<file path="src/rtl/uart_cmd_pkg.sv">
`default_nettype none
// ============================================================================
//  Module      : uart_cmd_pkg
//  Description : Definitions shared by the UART command transmit and receive
//                interfaces: packet layout, frame length and the one-hot
//                encodings of the packet assembly states.
//  Revision    : 1.0 - initial release
// ============================================================================
package uart_cmd_pkg;

    // Packet layout: byte 0 = {R/W, ADDR[6:0]}, byte 1 = DATA
    localparam int CMD_PKT_LEN   = 16;
    localparam int CMD_RW_BIT    = 15;
    localparam int CMD_ADDR_MSB  = 14;
    localparam int CMD_ADDR_LSB  = 8;
    localparam int CMD_DATA_MSB  = 7;
    localparam int CMD_DATA_LSB  = 0;

    // Start + 8 data + stop
    localparam int UART_FRAME_BITS = 10;

    // One-hot packet assembly states
    localparam logic [1:0] C_ST_WAIT_HI = 2'b01;
    localparam logic [1:0] C_ST_WAIT_LO = 2'b10;

    typedef enum logic [1:0] {
        ST_WAIT_HI = C_ST_WAIT_HI,
        ST_WAIT_LO = C_ST_WAIT_LO
    } rx_state_t;

endpackage
`default_nettype wire

</file>
<file path="src/rtl/uart_cmd_out_reg.sv">
`default_nettype none
// ============================================================================
//  Module      : uart_cmd_out_reg
//  Description : One-entry valid/ready output register for assembled command
//                packets. A new packet is taken when the register is empty or
//                is being drained in the same cycle; otherwise it is dropped
//                and a one-cycle overrun pulse is raised.
//  Ports       : clk, rst       - clock, asynchronous active-high reset
//                i_load/i_data  - packet completion strobe and packet value
//                i_ready        - consumer ready
//                o_data/o_valid - held packet and its valid flag
//                o_overrun      - 1-cycle pulse: packet dropped
//  Revision    : 1.0 - initial release
// ============================================================================
module uart_cmd_out_reg #(
    parameter int WIDTH = 16
) (
    input  logic             clk,
    input  logic             rst,
    input  logic             i_load,
    input  logic [WIDTH-1:0] i_data,
    input  logic             i_ready,
    output logic [WIDTH-1:0] o_data,
    output logic             o_valid,
    output logic             o_overrun
);

    logic [WIDTH-1:0] r_data;
    logic             r_valid;
    logic             r_overrun;
    logic             w_accept;

    // Space is available when empty, or when the held packet leaves this cycle
    assign w_accept = !r_valid || i_ready;

    always_ff @(posedge clk or posedge rst) begin
        if (rst) begin
            r_data    <= '0;
            r_valid   <= 1'b0;
            r_overrun <= 1'b0;
        end else begin
            r_overrun <= 1'b0;
            if (i_load && w_accept) begin
                r_data  <= i_data;
                r_valid <= 1'b1;
            end else if (i_load) begin
                // Held packet is kept untouched; the newcomer is lost
                r_overrun <= 1'b1;
            end else if (r_valid && i_ready) begin
                r_valid <= 1'b0;
            end
        end
    end

    assign o_data    = r_data;
    assign o_valid   = r_valid;
    assign o_overrun = r_overrun;

endmodule
`default_nettype wire

</file>
<file path="src/rtl/uart_cmd_rx_if.sv">
`default_nettype none
// ============================================================================
//  Module      : uart_cmd_rx_if
//  Description : Rebuilds 16-bit command packets from UART bytes (byte 0 =
//                {R/W, ADDR}, byte 1 = DATA) and presents them on a
//                valid/ready port. Flags inter-byte timeout, framing error
//                and packet overrun with registered one-cycle pulses.
//  Ports       : clk, rst                  - clock, async active-high reset
//                rx_data, rx_done, rx_err  - from the UART byte receiver
//                cmd, cmd_valid, cmd_ready - packet output handshake
//                timeout, frame_err, overrun - status pulses
//  Revision    : 1.0 - initial release
// ============================================================================
module uart_cmd_rx_if #(
    parameter int DATA_WIDTH     = 8,
    parameter int CMD_PKT_LEN    = 16,
    parameter int BPS            = 115_200,
    parameter int SYS_CLK_FREQ   = 50_000_000,
    parameter int TIMEOUT_FRAMES = 2
) (
    input  logic                   clk,
    input  logic                   rst,
    input  logic [DATA_WIDTH-1:0]  rx_data,
    input  logic                   rx_done,
    input  logic                   rx_err,
    output logic [CMD_PKT_LEN-1:0] cmd,
    output logic                   cmd_valid,
    input  logic                   cmd_ready,
    output logic                   timeout,
    output logic                   frame_err,
    output logic                   overrun
);

    import uart_cmd_pkg::*;

    // Whole-frame gap allowed between byte 0 and byte 1, in clk cycles
    localparam logic [31:0] C_TO_CYCLES =
        32'((SYS_CLK_FREQ / BPS) * UART_FRAME_BITS * TIMEOUT_FRAMES);

    rx_state_t               r_state;
    logic [31:0]             r_cnt;
    logic [DATA_WIDTH-1:0]   r_hi;
    logic                    r_timeout;
    logic                    r_frame_err;

    logic                    w_pkt_done;
    logic [CMD_PKT_LEN-1:0]  w_pkt;

    // Byte 1 completes the packet unless a framing error arrives alongside it
    assign w_pkt_done = (r_state == ST_WAIT_LO) && rx_done && !rx_err;
    assign w_pkt      = {r_hi, rx_data};

    always_ff @(posedge clk or posedge rst) begin
        if (rst) begin
            r_state     <= ST_WAIT_HI;
            r_cnt       <= '0;
            r_hi        <= '0;
            r_timeout   <= 1'b0;
            r_frame_err <= 1'b0;
        end else begin
            r_timeout   <= 1'b0;
            r_frame_err <= 1'b0;
            if (rx_err) begin
                // Framing error overrides everything and drops any half packet
                r_frame_err <= 1'b1;
                r_hi        <= '0;
                r_cnt       <= '0;
                r_state     <= ST_WAIT_HI;
            end else begin
                case (r_state)
                    ST_WAIT_HI: begin
                        if (rx_done) begin
                            r_hi    <= rx_data;
                            r_cnt   <= '0;
                            r_state <= ST_WAIT_LO;
                        end
                    end
                    ST_WAIT_LO: begin
                        if (rx_done) begin
                            // Late byte on the final count still wins
                            r_cnt   <= '0;
                            r_state <= ST_WAIT_HI;
                        end else if (r_cnt == C_TO_CYCLES - 32'd1) begin
                            r_timeout <= 1'b1;
                            r_hi      <= '0;
                            r_cnt     <= '0;
                            r_state   <= ST_WAIT_HI;
                        end else begin
                            r_cnt <= r_cnt + 32'd1;
                        end
                    end
                    default: begin
                        r_hi    <= '0;
                        r_cnt   <= '0;
                        r_state <= ST_WAIT_HI;
                    end
                endcase
            end
        end
    end

    uart_cmd_out_reg #(
        .WIDTH (CMD_PKT_LEN)
    ) u_out_reg (
        .clk       (clk),
        .rst       (rst),
        .i_load    (w_pkt_done),
        .i_data    (w_pkt),
        .i_ready   (cmd_ready),
        .o_data    (cmd),
        .o_valid   (cmd_valid),
        .o_overrun (overrun)
    );

    assign timeout   = r_timeout;
    assign frame_err = r_frame_err;

endmodule
`default_nettype wire

</file>
<file path="config.mk">
export PLATFORM = ihp-sg13g2
export DESIGN_NAME = uart_cmd_rx_if
export DESIGN_NICKNAME = d
export VERILOG_FILES = /design/src/rtl/uart_cmd_pkg.sv /design/src/rtl/uart_cmd_out_reg.sv /design/src/rtl/uart_cmd_rx_if.sv
export SDC_FILE = /design/constraint.sdc
export NUM_CORES = 1
export LEC_CHECK = 0
export BUFFER_PORTS_ARGS = -buffer_cell sg13g2_buf_2
export CAP_MARGIN = 20
export CORE_MARGIN = 24
export CORE_UTILIZATION = 54
export CTS_CLUSTER_DIAMETER = 200
export DETAILED_ROUTE_END_ITERATION = 6
export PLACE_DENSITY_LB_ADDON = 0.25
export SLEW_MARGIN = 30
export SYNTH_ARGS = -nofsm -noshare
export SYNTH_HDL_FRONTEND = slang
export SYNTH_SLANG_ARGS = --single-unit
</file>
<file path="constraint.sdc">
create_clock -name clk -period 2.2 [get_ports clk]
set_clock_uncertainty 0.2 [all_clocks]
set_input_delay 0.33 -clock clk [delete_from_list [all_inputs] [get_ports clk]]
set_output_delay 0.33 -clock clk [all_outputs]
set_load 0.02 [all_outputs]
</file>
# After elaboration in Yosys (flattened, before gate mapping)
# Cells that the tools add are included.
[totals]
output_inout_bits = 20
ff_bits = 62
latch_bits = 0
wordCells = 53
input_bits = 13
ram_bits = 0
n_memories = 0
romBits = 0
[classes]
shift = 0
mux = 25
reduce_logical = 11
n_lt_le_gt_ge = 0
div = 0
addsub = 1
bitwise = 0
eq_ne = 8
n_mul = 0
[op_table]
columns = ["cell", "count"]
rows = [
  ["$mux 32", 4],
  ["$pmux 32 s2", 1],
  ["$add 32x1->32 const B", 1],
  ["$eq 32x14->1 const B", 1],
  ["$mux 8", 4],
  ["$pmux 8 s2", 1],
  ["$mux 1", 10],
  ["$mux 2", 4],
  ["$ne 3x3->1 const B", 2],
  ["$logic_and 1x1->1", 4],
  ["$ne 4x3->1 const B", 1],
  ["$pmux 2 s2", 1],
  ["$reduce_and 2->1", 2],
  ["$ne 3x2->1 const B", 1],
  ["$reduce_and 3->1", 1],
  ["$eq 2x1->1 const B", 1],
  ["$eq 2x2->1 const B", 1],
  ["$logic_not 1->1", 2],
  ["$ne 2x2->1 const B", 1],
  ["$reduce_bool 2->1", 1],
  ["$logic_or 1x1->1", 1],
]

# Logic depth before layout (Yosys ltp)
# Gate-level depths: netlist of the first run.
[logic_depth]
word_depth = 6
depth_mapped = 8
ltp_nobuf = 5

# By module
# Synthesis of the first run repeated with hierarchy kept, for this count alone.
[hier_totals]
hier_cells = 320
area_unflattened_um2 = 5693.4
[modules_own_cells]
columns = ["module", "cells_each", "n_inst", "area_each_um2", "seq_area_each_um2"]
rows = [
  ["uart_cmd_rx_if", 279, 1, 4436.0, 2155.5],
  ["uart_cmd_out_reg", 41, 1, 1257.4, 881.8],
]

# Worst setup path before layout of the first run
# OpenSTA, ideal clock, no wires.
[synth_timing]
kind = "input -> register"
start = "input port rx_err"
end = "register u_out_reg.r_data[0], in the netlist u_out_reg.o_data[0]"
t_required_ns = 1.878
setup_slack_ns = 0.634
cell_stages = 7
t_arrival_ns = 1.243
cell_sequence = "buf_2 -> nor2_1 -> nand2_1 -> nor2b_1 -> buf_1 -> buf_1 -> mux2_1"
[synth_between]
elab_chain_len = 3
[synth_rtl]
columns = ["item", "line", "source"]
rows = [
  ["start: declaration", "uart_cmd_rx_if.sv:25", "input logic rx_err,"],
  ["$logic_not 1->1", "uart_cmd_rx_if.sv:50", "assign w_pkt_done = (r_state == ST_WAIT_LO) && rx_done && !rx_err;"],
  ["$logic_and 1x1->1", "uart_cmd_rx_if.sv:50", ""],
  ["$logic_and 1x1->1", "uart_cmd_out_reg.sv:43", "if (i_load && w_accept) begin"],
  ["end signal: assignment", "uart_cmd_out_reg.sv:44", "r_data <= i_data;"],
  ["end: declaration", "uart_cmd_out_reg.sv:28", "logic [WIDTH-1:0] r_data;"],
]
# Every way passes these cells.
# A chain may end at the register's enable or synchronous reset.

# Worst setup path in the final report of the first run
[layout_timing]
start = "input port rx_err"
end = "register r_cnt[7]"
[layout_between]
elab_chain_len = 1
elab_cells_between_ends = 2
[layout_rtl]
columns = ["item", "line", "source"]
rows = [
  ["$ne 3x3->1 (no source line) / $mux 32 (equally long branches)", "-", ""],
  ["end signal: assignment", "uart_cmd_rx_if.sv:89", "r_cnt <= r_cnt + 32'd1;"],
  ["end: declaration", "uart_cmd_rx_if.sv:41", "logic [31:0] r_cnt;"],
]
# Several ways; a longest one is shown, not always the timed one.

==> results by group, run 1 <==
Finish
  • Sequential cell area: between 3000 and 4000 um2
  • Nets: 429
  • Syn-to-layout area delta: 16.55%
  • Area of the multi-input gates: 2555 um2
  • Fill cells: 525
  • ANT cells: 0
  • Finished Core Util: 0.6672
  • Share of cells above drive strength 1: 0.1298

Synthesis
  • Mean Syn Cell Area: 17.21 um2
  • YS warnings: 1
  • Synthesized area: between 5000 and 6000 um2
  • Synth Register Bits: 62
  • Synth cell types: 31
  • Synth Instances: 339
  • Register area share after synthesis: 0.5207
  • Most used DFF post-synth: dfrbpq_1
  • Syn Nets: 352

GRT
  • Initial antenna violation count: 0
  • Vias in the first global route: 2731
  • GR Util All Layers: 0.06419
  • Metal4 Usage GRT: 0.0001935
  • Metal3 usage in global routing: 0.1001
  • Total grt overflow: 0
  • First-pass GRT wire length: 17100 um
  • Largest net degree at the start of global routing: 17
  • GRT Max-Usage Layer: Metal2
  • GRT Metal2 Usage: 0.1637

Status
  • Status: finished with violations
  • Failing checks: fanout limit

Worst setup path
  • CP Data Arrival Time: 1.80 ns
  • Crit-path max FO: 8
  • Startpoint Class: input port
  • Delay-heaviest family, CP: buffers and inverters
  • WP buf/inv: 5
  • Critical Path Most Common Cell: buf_1
  • Slowest CP cell: dlygate4sd3_1
  • Worst EP required: 2.20 ns
  • Critical Path End Type: flip-flop
  • Critical path, cell by cell: dlygate4sd3_1 > buf_2 > buf_1 > nand3b_1 > or2_1 > buf_1 > buf_1 > a21oi_1 > a21oi_1 > o21ai_1
  • Crit Path Category: input port to flip-flop
  • Critical Path Max Stage Delay: 0.36 ns

Placed design
  • I/O Buffers: 32
  • Placer congestion estimate: 0.4963
  • DP HPWL: 7839 um

STA
  • Final period util: 0.8179
  • Setup TNS: 0 ns
  • Worst-Margin Slew: roughly 0.43 ns
  • Fmax: 0.5557 GHz
  • Hold_ws: ~0.039 ns
  • Final hold vios: 0
  • Final Slew Violations: 0
  • RSZ-0062 raised after global routing: no
  • Max-slew headroom: 0.8274
  • Post-layout minimum cycle time: 1.799 ns
  • # setup viols final: 0
  • Max-fanout violation count: 1

Route
  • Vias per Instance: 6.740
  • Drt drc: 0
  • Initial drt markers: 248
  • DR WL/cell: around 26 um
  • Antenna-violating nets left: 0
  • Vias: 2804
  • Total Wirelength: 10620 um
  • Pre-Repair DR Iteration Count: 4

Floorplanning
  • Row cnt: 26
  • Tap Cells: 0
  • Initial Utilization: 0.5725
  • Core Region: 10190 um2
  • Io pins: 33
  • Die Y: 151.9 um
  • Die width: 151.9 um
  • Die area: about 23000 um2

CTS
  • Clk slew on worst S/H paths: 0.03 ns
  • TritonCTS clock tree: done
  • Clock latency on the worst-skew pair: 0.33 ns
  • Post-CTS setup buffer count: 0
  • CTS Sinks: 62
  • CTS Buf Count: 17
  • Clock Path Buffers: 2
  • CTS H-Tree Depth: 4
  • CTS Root Cell: buf_4

Worst hold path
  • Worst hold path class: input port to flip-flop

Pwr
  • Peak supply drop: 3.442 mV
  • P_leak: roughly 250 nW
  • PD cells: 385.3 nW/um2

Flow run
  • Maxcap violations: 0
[cells in the final DEF, fill, tap and decap left out, types with 10 or more instances in the layout]
| master | netlist | final |
|---|---|---|
| a21oi_1 | 14 | 14 |
| buf_1 | 14 | 31 |
| buf_2 | 1 | 33 |
| buf_8 | 1 | 17 |
| dfrbpq_1 | 62 | 62 |
| dlygate4sd3_1 | 0 | 10 |
| inv_1 | 17 | 19 |
| mux2_1 | 19 | 19 |
| nand2_1 | 30 | 30 |
| nand3_1 | 15 | 15 |
| nand4_1 | 17 | 17 |
| nor2_1 | 15 | 15 |
| nor4_1 | 25 | 25 |
| o21ai_1 | 37 | 37 |
[final timing paths]
check                                         startpoint  cells past startpoint  slack (ns)                               end
setup / recovery                                  rx_err                     10        0.40              r_cnt[7]$_DFFE_PP0P_
hold / removal                                   rx_done                      3        0.04     u_out_reg.o_overrun$_DFF_PP0_
setup reg to reg                    r_cnt[0]$_DFFE_PP0P_                      6        0.43             r_cnt[23]$_DFFE_PP0P_
hold reg to reg            u_out_reg.o_valid$_DFFE_PP0P_                      2        0.11     u_out_reg.o_overrun$_DFF_PP0_
max in group asynchronous                            rst                      4        1.12  u_out_reg.o_data[11]$_DFFE_PP0P_
min in group asynchronous                            rst                      2        0.13     u_out_reg.o_valid$_DFFE_PP0P_
[metrics by stage]
| step | cells | setup WS [ns] | area [um2] | total power [mW] |
|---|---|---|---|---|
| 6_report | 416 | 0.4006 | 6799 | 2.620 |
| 5_1_grt | 416 | 0.3174 | 6799 | 2.712 |
| 4_1_cts | 414 | 0.4146 | 6766 | 2.641 |
| 3_5_place_dp | 387 | 0.4333 | 6232 | 1.762 |
| 3_3_place_gp | 387 | 0.4569 | 6232 | 1.756 |
| 2_1_floorplan | 339 | 0.3746 | 5833 | 1.698 |
[layout make-up]
cell class / instances / share of cell area
Inverter: 17 / 0.01361
Multi-Input combinational cell: 243 / 0.3758
Timing Repair Buffer: 75 / 0.1046
Clock buffer: 17 / 0.05765
Clock inverter: 2 / 0.001601
Sequential cell: 62 / 0.4468
[metal layers]
| layer | up-vias | part of all wire | wire length (um) |
|---|---|---|---|
| Metal2 | 1256 | 0.52 | 5494 |
| Metal3 | 91 | 0.43 | 4609 |
| Metal5 | - | 0.0035 | 37 |
| Metal1 | 1451 | - | - |
| Metal4 | 6 | 0.045 | 478 |
[registers in the layout, indices dropped and copies added, names as in the netlist]
signal / count
r_cnt: 32
u_out_reg.o_data: 16
r_hi: 8
r_state: 2
frame_err: 1
timeout: 1
u_out_reg.o_overrun: 1
u_out_reg.o_valid: 1
[cell usage after synthesis, types with 2 or more instances]
cell	number	area share
a21o_1	9	0.020
a21oi_1	14	0.022
a221oi_1	2	0.0050
a22oi_1	9	0.017
and2_1	6	0.0093
and3_1	6	0.013
and4_1	4	0.010
buf_1	14	0.017
dfrbpq_1	62	0.52
inv_1	17	0.016
mux2_1	19	0.059
nand2_1	30	0.037
nand2b_1	4	0.0062
nand3_1	15	0.023
nand3b_1	3	0.0065
nand4_1	17	0.032
nor2_1	15	0.019
nor2b_1	3	0.0047
nor3_1	9	0.014
nor4_1	25	0.047
o21ai_1	37	0.058
or2_1	2	0.0031
or3_1	4	0.0087
or4_1	4	0.010
xnor2_1	3	0.0075
[power by group]
group	switching, mW	internal [mW]	total [mW]
Clock	0.315	0.549	0.864
Sequential	0.0193	1.59	1.61
Combinational	0.0821	0.0670	0.149
Total	0.416	2.20	2.62
[worst reg2reg max path, stage delays in order (launching register included)]
cell and delay [ns]:
dfrbpq_1 0.24, and4_2 0.23, nand4_1 0.32, buf_1 0.20, or2_2 0.19, nor4_1 0.16, a21o_1 0.11
[kinds of logic after synthesis]
| family | Yosys count | share of synthesized area |
|---|---|---|
| simple gates | 150 | 0.2507 |
| compound gates | 71 | 0.1206 |
| flops | 62 | 0.5207 |
| buf+inv | 34 | 0.04137 |
| mux | 19 | 0.05910 |
| xor+xnor | 3 | 0.007465 |
[what timing repair did]
action	4_1_cts	5_1_grt
hold buffers	8	2
endpoints found under the setup margin	0	0
hold endpoints to repair	9	2
resized for setup	0	0
(Power assumes the default switching activity.)
==> run 2: changes to the inputs <==
ABC_AREA = 1   (was default)
clock period = 1.8 ns   (was 2.2 ns; I/O delays follow)
==> run 2 against run 1 <==
  * The run ends with fanout limit, setup timing unresolved
  * Non-clock buffer count rose by 38
  * Worst hold slack better by 0.049 ns
  * Worst setup slack lost 0.67 ns
  * Area after synthesis fell by 11%
  * Via count is 9.2% lower
  * Largest cell class unchanged
  * Largest power group unchanged
  * Highest routed layer unchanged
==> results by group, run 2 <==
Floorplanning
  • Core Region: 9253 um2 (-9.2%)
  • Initial Utilization: 0.5610 (-0.01149)
  • Row cnt: 25 (-3.8%)
  • Die area: 21330 um2 (-7.6%)
  • Tap Cells: 0 (unchanged)
  • Die Y: 146.0 um (-3.9%)
  • Io pins: 33 (unchanged)
  • Die width: 146.0 um (-3.9%)

Worst setup path
  • Crit-path max FO: 3 (-5)
  • Critical Path End Type: flip-flop
  • Startpoint Class: flip-flop
  • CP Data Arrival Time: 2.06 ns (+0.26 ns)
  • Crit Path Category: flip-flop to flip-flop
  • Worst EP required: 1.79 ns (-0.41 ns)

Route
  • DR WL/cell: 21.69 um (-15%)
  • Total Wirelength: 9524 um (-10%)
  • Antenna-violating nets left: 0 (unchanged)
  • Vias per Instance: 5.800 (-14%)
  • Drt drc: 0 (unchanged)
  • Initial drt markers: 204 (-18%)
  • Vias: 2546 (-9.2%)
  • Pre-Repair DR Iteration Count: 4 (unchanged)

STA
  • # setup viols final: 10 (+10)
  • Final period util: 1.148
  • Fmax: 0.4840 GHz
  • Final Slew Violations: 0 (unchanged)
  • Max-fanout violation count: 1 (unchanged)
  • Setup TNS: -1.953 ns (-1.953 ns)
  • RSZ-0062 raised after global routing: yes
  • Final hold vios: 0 (unchanged)
  • Max-slew headroom: 0.9092 (+0.08184)
  • Post-layout minimum cycle time: 2.066 ns
  • Worst Slack Setup Final: -0.2659 ns (-0.6665 ns)
  • Worst-Margin Slew: 0.2276 ns (-0.2052 ns)

Flow run
  • Maxcap violations: 0 (unchanged)

Pwr
  • P_leak: 206.3 nW (-16%)
  • Peak supply drop: 4.028 mV (+17%)
  • PD cells: 542.3 nW/um2 (+41%)

Status
  • Failing checks: fanout limit, setup timing
  • Status: finished with violations

CTS
  • CTS H-Tree Depth: 4 (unchanged)
  • Clk slew on worst S/H paths: 0.03 ns (about the same)
  • CTS Sinks: 62 (unchanged)
  • TritonCTS clock tree: done
  • CTS Buf Count: 17 (unchanged)
  • Clock latency on the worst-skew pair: 0.33 ns (about the same)
  • Clock Path Buffers: 2 (unchanged)
  • CTS Root Cell: buf_4

Synthesis
  • YS warnings: 1 (unchanged)
  • Dominant cells by area after synthesis: dfrbpq_1 59%, o21ai_1 6.8%, nand2_1 6.0%
  • Mean Syn Cell Area: 16.43 um2 (-4.5%)
  • Yosys top cell by area: dfrbpq_1
  • Syn Nets: 329 (-6.5%)
  • Synth Register Bits: 62 (unchanged)
  • Synth cell count leaders: 62 x dfrbpq_1, 48 x inv_1, 43 x nand2_1
  • Most used DFF post-synth: dfrbpq_1
  • Synthesized area: 5191 um2 (-11%)
  • Synth top area share: 0.5851 (+0.06440)
  • Synth cell types: 23 (-26%)
  • Synth Instances: 316 (-6.8%)
  • Register area share after synthesis: 0.5851 (+0.06440)
  • Top-count cell post-synth: dfrbpq_1

Finish
  • Cell Count, Final, Fillers Out: 439 (+5.5%)
  • ANT cells: 0 (unchanged)
  • Share of cells above drive strength 1: 0.1982 (+0.06837)
  • Fill cells: 422 (-20%)
  • Max reg flops: 32 (unchanged)
  • Biggest register: r_cnt
  • Commonest non-fill, non-tap cell in the layout: dfrbpq_1
  • Finished Core Util: 0.7190 (+0.05182)
  • Nets: 452 (+5.4%)
  • Syn-to-layout area delta: 28.17%
  • Commonest cells after routing, fill and taps aside: 61 x dfrbpq_1, 59 x buf_1, 49 x inv_1

Placed design
  • Cell total after placement: 397 (+2.6%)
  • DP HPWL: 6847 um (-13%)
  • I/O Buffers: 32 (unchanged)
  • Placer congestion estimate: 0.4993 (+0.60%)

GRT
  • Initial antenna violation count: 0 (unchanged)
  • Largest net degree at the start of global routing: 17 (unchanged)
  • Total grt overflow: 0 (unchanged)
  • First-pass GRT wire length: 15410 um (-9.9%)
  • GR Util All Layers: 0.06386 (-0.0003253)
  • Vias in the first global route: 2533 (-7.3%)

Worst hold path
  • Worst hold path class: input port to asynchronous set/reset pin
run 2: stage by stage:
step                power, mW  hold slack, ns  setup WS (ns)  instance area [um2]
floorplan               2.385         0.06376        -0.3517                 5191
global placement        2.553         0.07722       -0.09851                 5851
detailed placement      2.565         0.08208        -0.1892                 5851
CTS                     3.625         0.07855        -0.1940                 6554
global route            3.743         0.08103        -0.4664                 6653
finish                  3.608         0.08760        -0.2659                 6653
run 2: layer usage:
metal,up-vias,wire length [um],GRT usage
Metal5,-,5,0
Metal2,1138,5428,0.1685
Metal1,1335,-,-
Metal4,2,309,0.0008522
Metal3,71,3781,0.09471
run 2: final timing paths:
check / from / to / slack [ns] / cells after the start
setup / recovery: r_cnt[0]$_DFFE_PP0P_ / r_cnt[26]$_DFFE_PP0P_ / -0.27 / 15
max in group asynchronous: rst / r_hi[0]$_DFFE_PP0P_ / 0.93 / 4
hold reg to reg: u_out_reg.o_data[11]$_DFFE_PP0P_ / u_out_reg.o_data[11]$_DFFE_PP0P_ / 0.09 / 2
hold / removal: rst / u_out_reg.o_data[6]$_DFFE_PP0P_ / 0.09 / 2
setup reg to reg: r_cnt[0]$_DFFE_PP0P_ / r_cnt[26]$_DFFE_PP0P_ / -0.27 / 15
min in group clk: u_out_reg.o_data[11]$_DFFE_PP0P_ / u_out_reg.o_data[11]$_DFFE_PP0P_ / 0.09 / 2
run 2: worst max-delay path: stages, from the launching register on:
cell and delay (ns):
dfrbpq_1 0.19, nand2_2 0.06, nor2b_2 0.06, nand3_1 0.14, nor3_2 0.11, nand4_1 0.15, nor3_2 0.10, nand4_1 0.18
nor3_2 0.12, nand3_1 0.17, buf_1 0.11, buf_1 0.07, buf_1 0.07, a21oi_1 0.08, nand2b_1 0.08, o21ai_1 0.04
run 2: logic make-up (layout without fill, tap and decap cells):
| logic type | after synthesis | after routing | share of synthesized area |
|---|---|---|---|
| AND/OR/NAND/NOR | 136 | 136 | 0.2251 |
| AO/OA/AOI/OAI | 53 | 53 | 0.09577 |
| buffers and inverters | 57 | 180 | 0.06606 |
| multiplexers | 8 | 8 | 0.02796 |
| flip-flops | 62 | 62 | 0.5851 |
run 2: area by class of cell:
cell class                 count  area (um2)  area share
clock inverter                 2       10.89    0.001636
clock buffer                  17       391.9     0.05890
timing repair buffer         113        1040      0.1563
inverter                      48       263.1     0.03954
multi-input combinational    197        1909      0.2869
sequential                    62        3039      0.4568
run 2: where the power goes:
part	internal, mW	total (mW)	switching [mW]
clock network	0.671	1.04	0.365
logic	0.181	0.417	0.237
registers	2.10	2.15	0.0498
run 2: timing repair:
action,CTS,global route
pin swaps,5,13
setup buffers,9,6
resized for setup,7,19
hold buffers,12,0
endpoints found under the hold margin,19,0
cloned,0,0
setup endpoints to repair,10,29
==> run 3: changes to the inputs <==
ABC_AREA = default   (was 1)
RECOVER_POWER = 25   (was default)
SLEW_MARGIN = 20   (was 30)
==> run 3 against run 2 <==
  * The flow finishes with violations (fanout limit)
  * Clock power barely moved
  * Utilization fell by 4.7 points
  * Routed wire length rose by 13%
  * Sequential share of layout area fell by 1.3 points
  * Die area rose by 8.2%
  * Largest power group unchanged
==> results by group, run 3 (same netlist as run 1, synthesis figures left out) <==
STA
  • # setup viols final: 0 (-10)
  • Final period util: 0.9387 (-0.2091)
  • Max-fanout violation count: 1 (unchanged)
  • Fmax: 0.5919 GHz (+22%)
  • Final hold vios: 0 (unchanged)
  • Worst-Margin Slew: 0.3767 ns (+0.1492 ns)
  • Post-layout minimum cycle time: 1.690 ns (-0.3763 ns)
  • Max-slew headroom: 0.8497 (-0.05949)
  • Setup TNS: 0 ns (+1.953 ns)
  • Hold_ws: 0.07154 ns (-0.01606 ns)
  • RSZ-0062 raised after global routing: no
  • Final Slew Violations: 0 (unchanged)
  • Worst Slack Setup Final: 0.1104 ns (+0.3763 ns)

CTS
  • Clk slew on worst S/H paths: 0.03 ns (about the same)
  • CTS Root Cell: buf_4
  • TritonCTS clock tree: done
  • CTS Buf Count: 17 (unchanged)
  • CTS resizes: 0 (-7)
  • Clock latency on the worst-skew pair: 0.33 ns (about the same)
  • Clock Path Buffers: 2 (unchanged)
  • Post-CTS setup buffer count: 0 (-9)
  • CTS H-Tree Depth: 4 (unchanged)
  • CTS Sinks: 62 (unchanged)

Worst setup path
  • Startpoint Class: input port
  • Reg-to-reg endpoint: r_cnt[20]$_DFFE_PP0P_
  • Critical Path Max Stage Delay: 0.36 ns (+0.17 ns)
  • CP Data Arrival Time: 1.68 ns (-0.38 ns)
  • Reg2Reg Setup Slack: 0.14 ns (+0.41 ns)
  • Slowest CP cell: dlygate4sd3_1
  • Critical Path End Type: flip-flop
  • Worst EP required: 1.79 ns (about the same)
  • Crit-path max FO: 8 (+5)
  • Delay-heaviest family, CP: buffers and inverters
  • R2R Path Start: r_cnt[0]$_DFFE_PP0P_
  • Crit Path Category: input port to flip-flop
  • Critical path, cell by cell: dlygate4sd3_1 > buf_2 > nand3b_1 > nor2_1 > buf_1 > nand2_1 > o21ai_1
  • WP buf/inv: 3 (unchanged)
  • FF-to-FF path depth: 6 (-9)

Status
  • Status: finished with violations
  • Failing checks: fanout limit

Floorplanning
  • Io pins: 33 (unchanged)
  • Die area: 23080 um2 (+8.2%)
  • Row cnt: 26 (+4.0%)
  • Die width: 151.9 um (+4.0%)
  • Core Region: 10190 um2 (+10%)
  • Tap Cells: 0 (unchanged)
  • Initial Utilization: 0.5725 (+0.01149)
  • Die Y: 151.9 um (+4.0%)

Route
  • Vias per Instance: 6.723 (+16%)
  • Antenna-violating nets left: 0 (unchanged)
  • Total Wirelength: 10770 um (+13%)
  • Vias: 2837 (+11%)
  • Initial drt markers: 225 (+10%)
  • Pre-Repair DR Iteration Count: 4 (unchanged)
  • DR WL/cell: 25.51 um (+18%)
  • Drt drc: 0 (unchanged)

GRT
  • Metal3 usage in global routing: 0.1037 (+0.008946)
  • First-pass GRT wire length: 17700 um (+15%)
  • GRT Max-Usage Layer: Metal2
  • Metal4 Usage GRT: 0 (-0.0008522)
  • Largest net degree at the start of global routing: 17 (unchanged)
  • Initial antenna violation count: 0 (unchanged)
  • Total grt overflow: 0 (unchanged)
  • GR Util All Layers: 0.06546 (+0.001594)
  • Vias in the first global route: 2755 (+8.8%)
  • GRT Metal2 Usage: 0.1650 (-0.003491)

Flow run
  • Maxcap violations: 0 (unchanged)

Placed design
  • Placer congestion estimate: 0.4964 (-0.58%)
  • I/O Buffers: 32 (unchanged)
  • Setup WS pre-CTS: 0.1540 ns (+0.3433 ns)
  • DP HPWL: 7905 um (+15%)

Pwr
  • P_leak: 249.7 nW (+21%)
  • PD cells: 467.6 nW/um2 (-14%)
  • Peak supply drop: 4.270 mV (+6.0%)

Finish
  • Max reg flops: 32 (unchanged)
  • Nets: 435 (-3.8%)
  • Commonest non-fill, non-tap cell in the layout: dfrbpq_1
  • Finished Core Util: 0.6718 (-0.04719)
  • Fill cells: 493 (+17%)
  • Share of cells above drive strength 1: 0.1280 (-0.07022)
  • Biggest register: r_cnt
  • ANT cells: 0 (unchanged)
  • Syn-to-layout area delta: 17.36%
  • Commonest cells after routing, fill and taps aside: 62 x dfrbpq_1, 37 x o21ai_1, 35 x buf_1

Worst hold path
  • Worst hold path class: input port to asynchronous set/reset pin
-- run 3: layer usage --
metal,vias to the layer above,wire length (um),share of wire
Metal2,1301,5650,0.52
Metal5,-,0,0
Metal4,0,267,0.025
Metal3,66,4847,0.45
Metal1,1470,-,-
-- run 3: worst max path at each step --
stage | startpoint | to | slack [ns] | cells after the start
2_1_floorplan | rst | frame_err$_DFF_PP0_ | 0.03 | 1
3_3_place_gp | rx_err | r_cnt[11]$_DFFE_PP0P_ | 0.17 | 6
3_5_place_dp | rx_err | r_cnt[12]$_DFFE_PP0P_ | 0.15 | 6
4_1_cts | rx_err | r_cnt[5]$_DFFE_PP0P_ | 0.14 | 7
5_1_grt | r_cnt[0]$_DFFE_PP0P_ | r_cnt[21]$_DFFE_PP0P_ | 0.001 | 6
6_report | rx_err | r_cnt[11]$_DFFE_PP0P_ | 0.11 | 7
-- run 3: area by class of cell --
type,count,area (um2),share of cell area
inverters,17,92.53,0.01352
clock buffers,17,391.9,0.05725
clock inverters,2,10.89,0.001590
flip-flops and latches,62,3037,0.4437
repair buffers,81,758.4,0.1108
multi-input cells,243,2555,0.3732
-- run 3: what timing repair did --
item	in CTS	in global routing
endpoints found under the setup margin	0	0
hold buffers	12	0
endpoints found under the hold margin	19	0
-- run 3: through the flow --
stage          area (um2)  power [mW]  instances
2_1_floorplan        5833       2.075        339
3_3_place_gp         6269       2.151        391
3_5_place_dp         6269       2.156        391
4_1_cts              6868       3.227        422
5_1_grt              6846       3.307        422
6_report             6846       3.201        422
-- run 3: where the power goes --
group | internal [mW] | switching [mW] | total [mW]
combinational | 0.0827 | 0.100 | 0.183
clock | 0.671 | 0.384 | 1.05
sequential | 1.94 | 0.0231 | 1.96
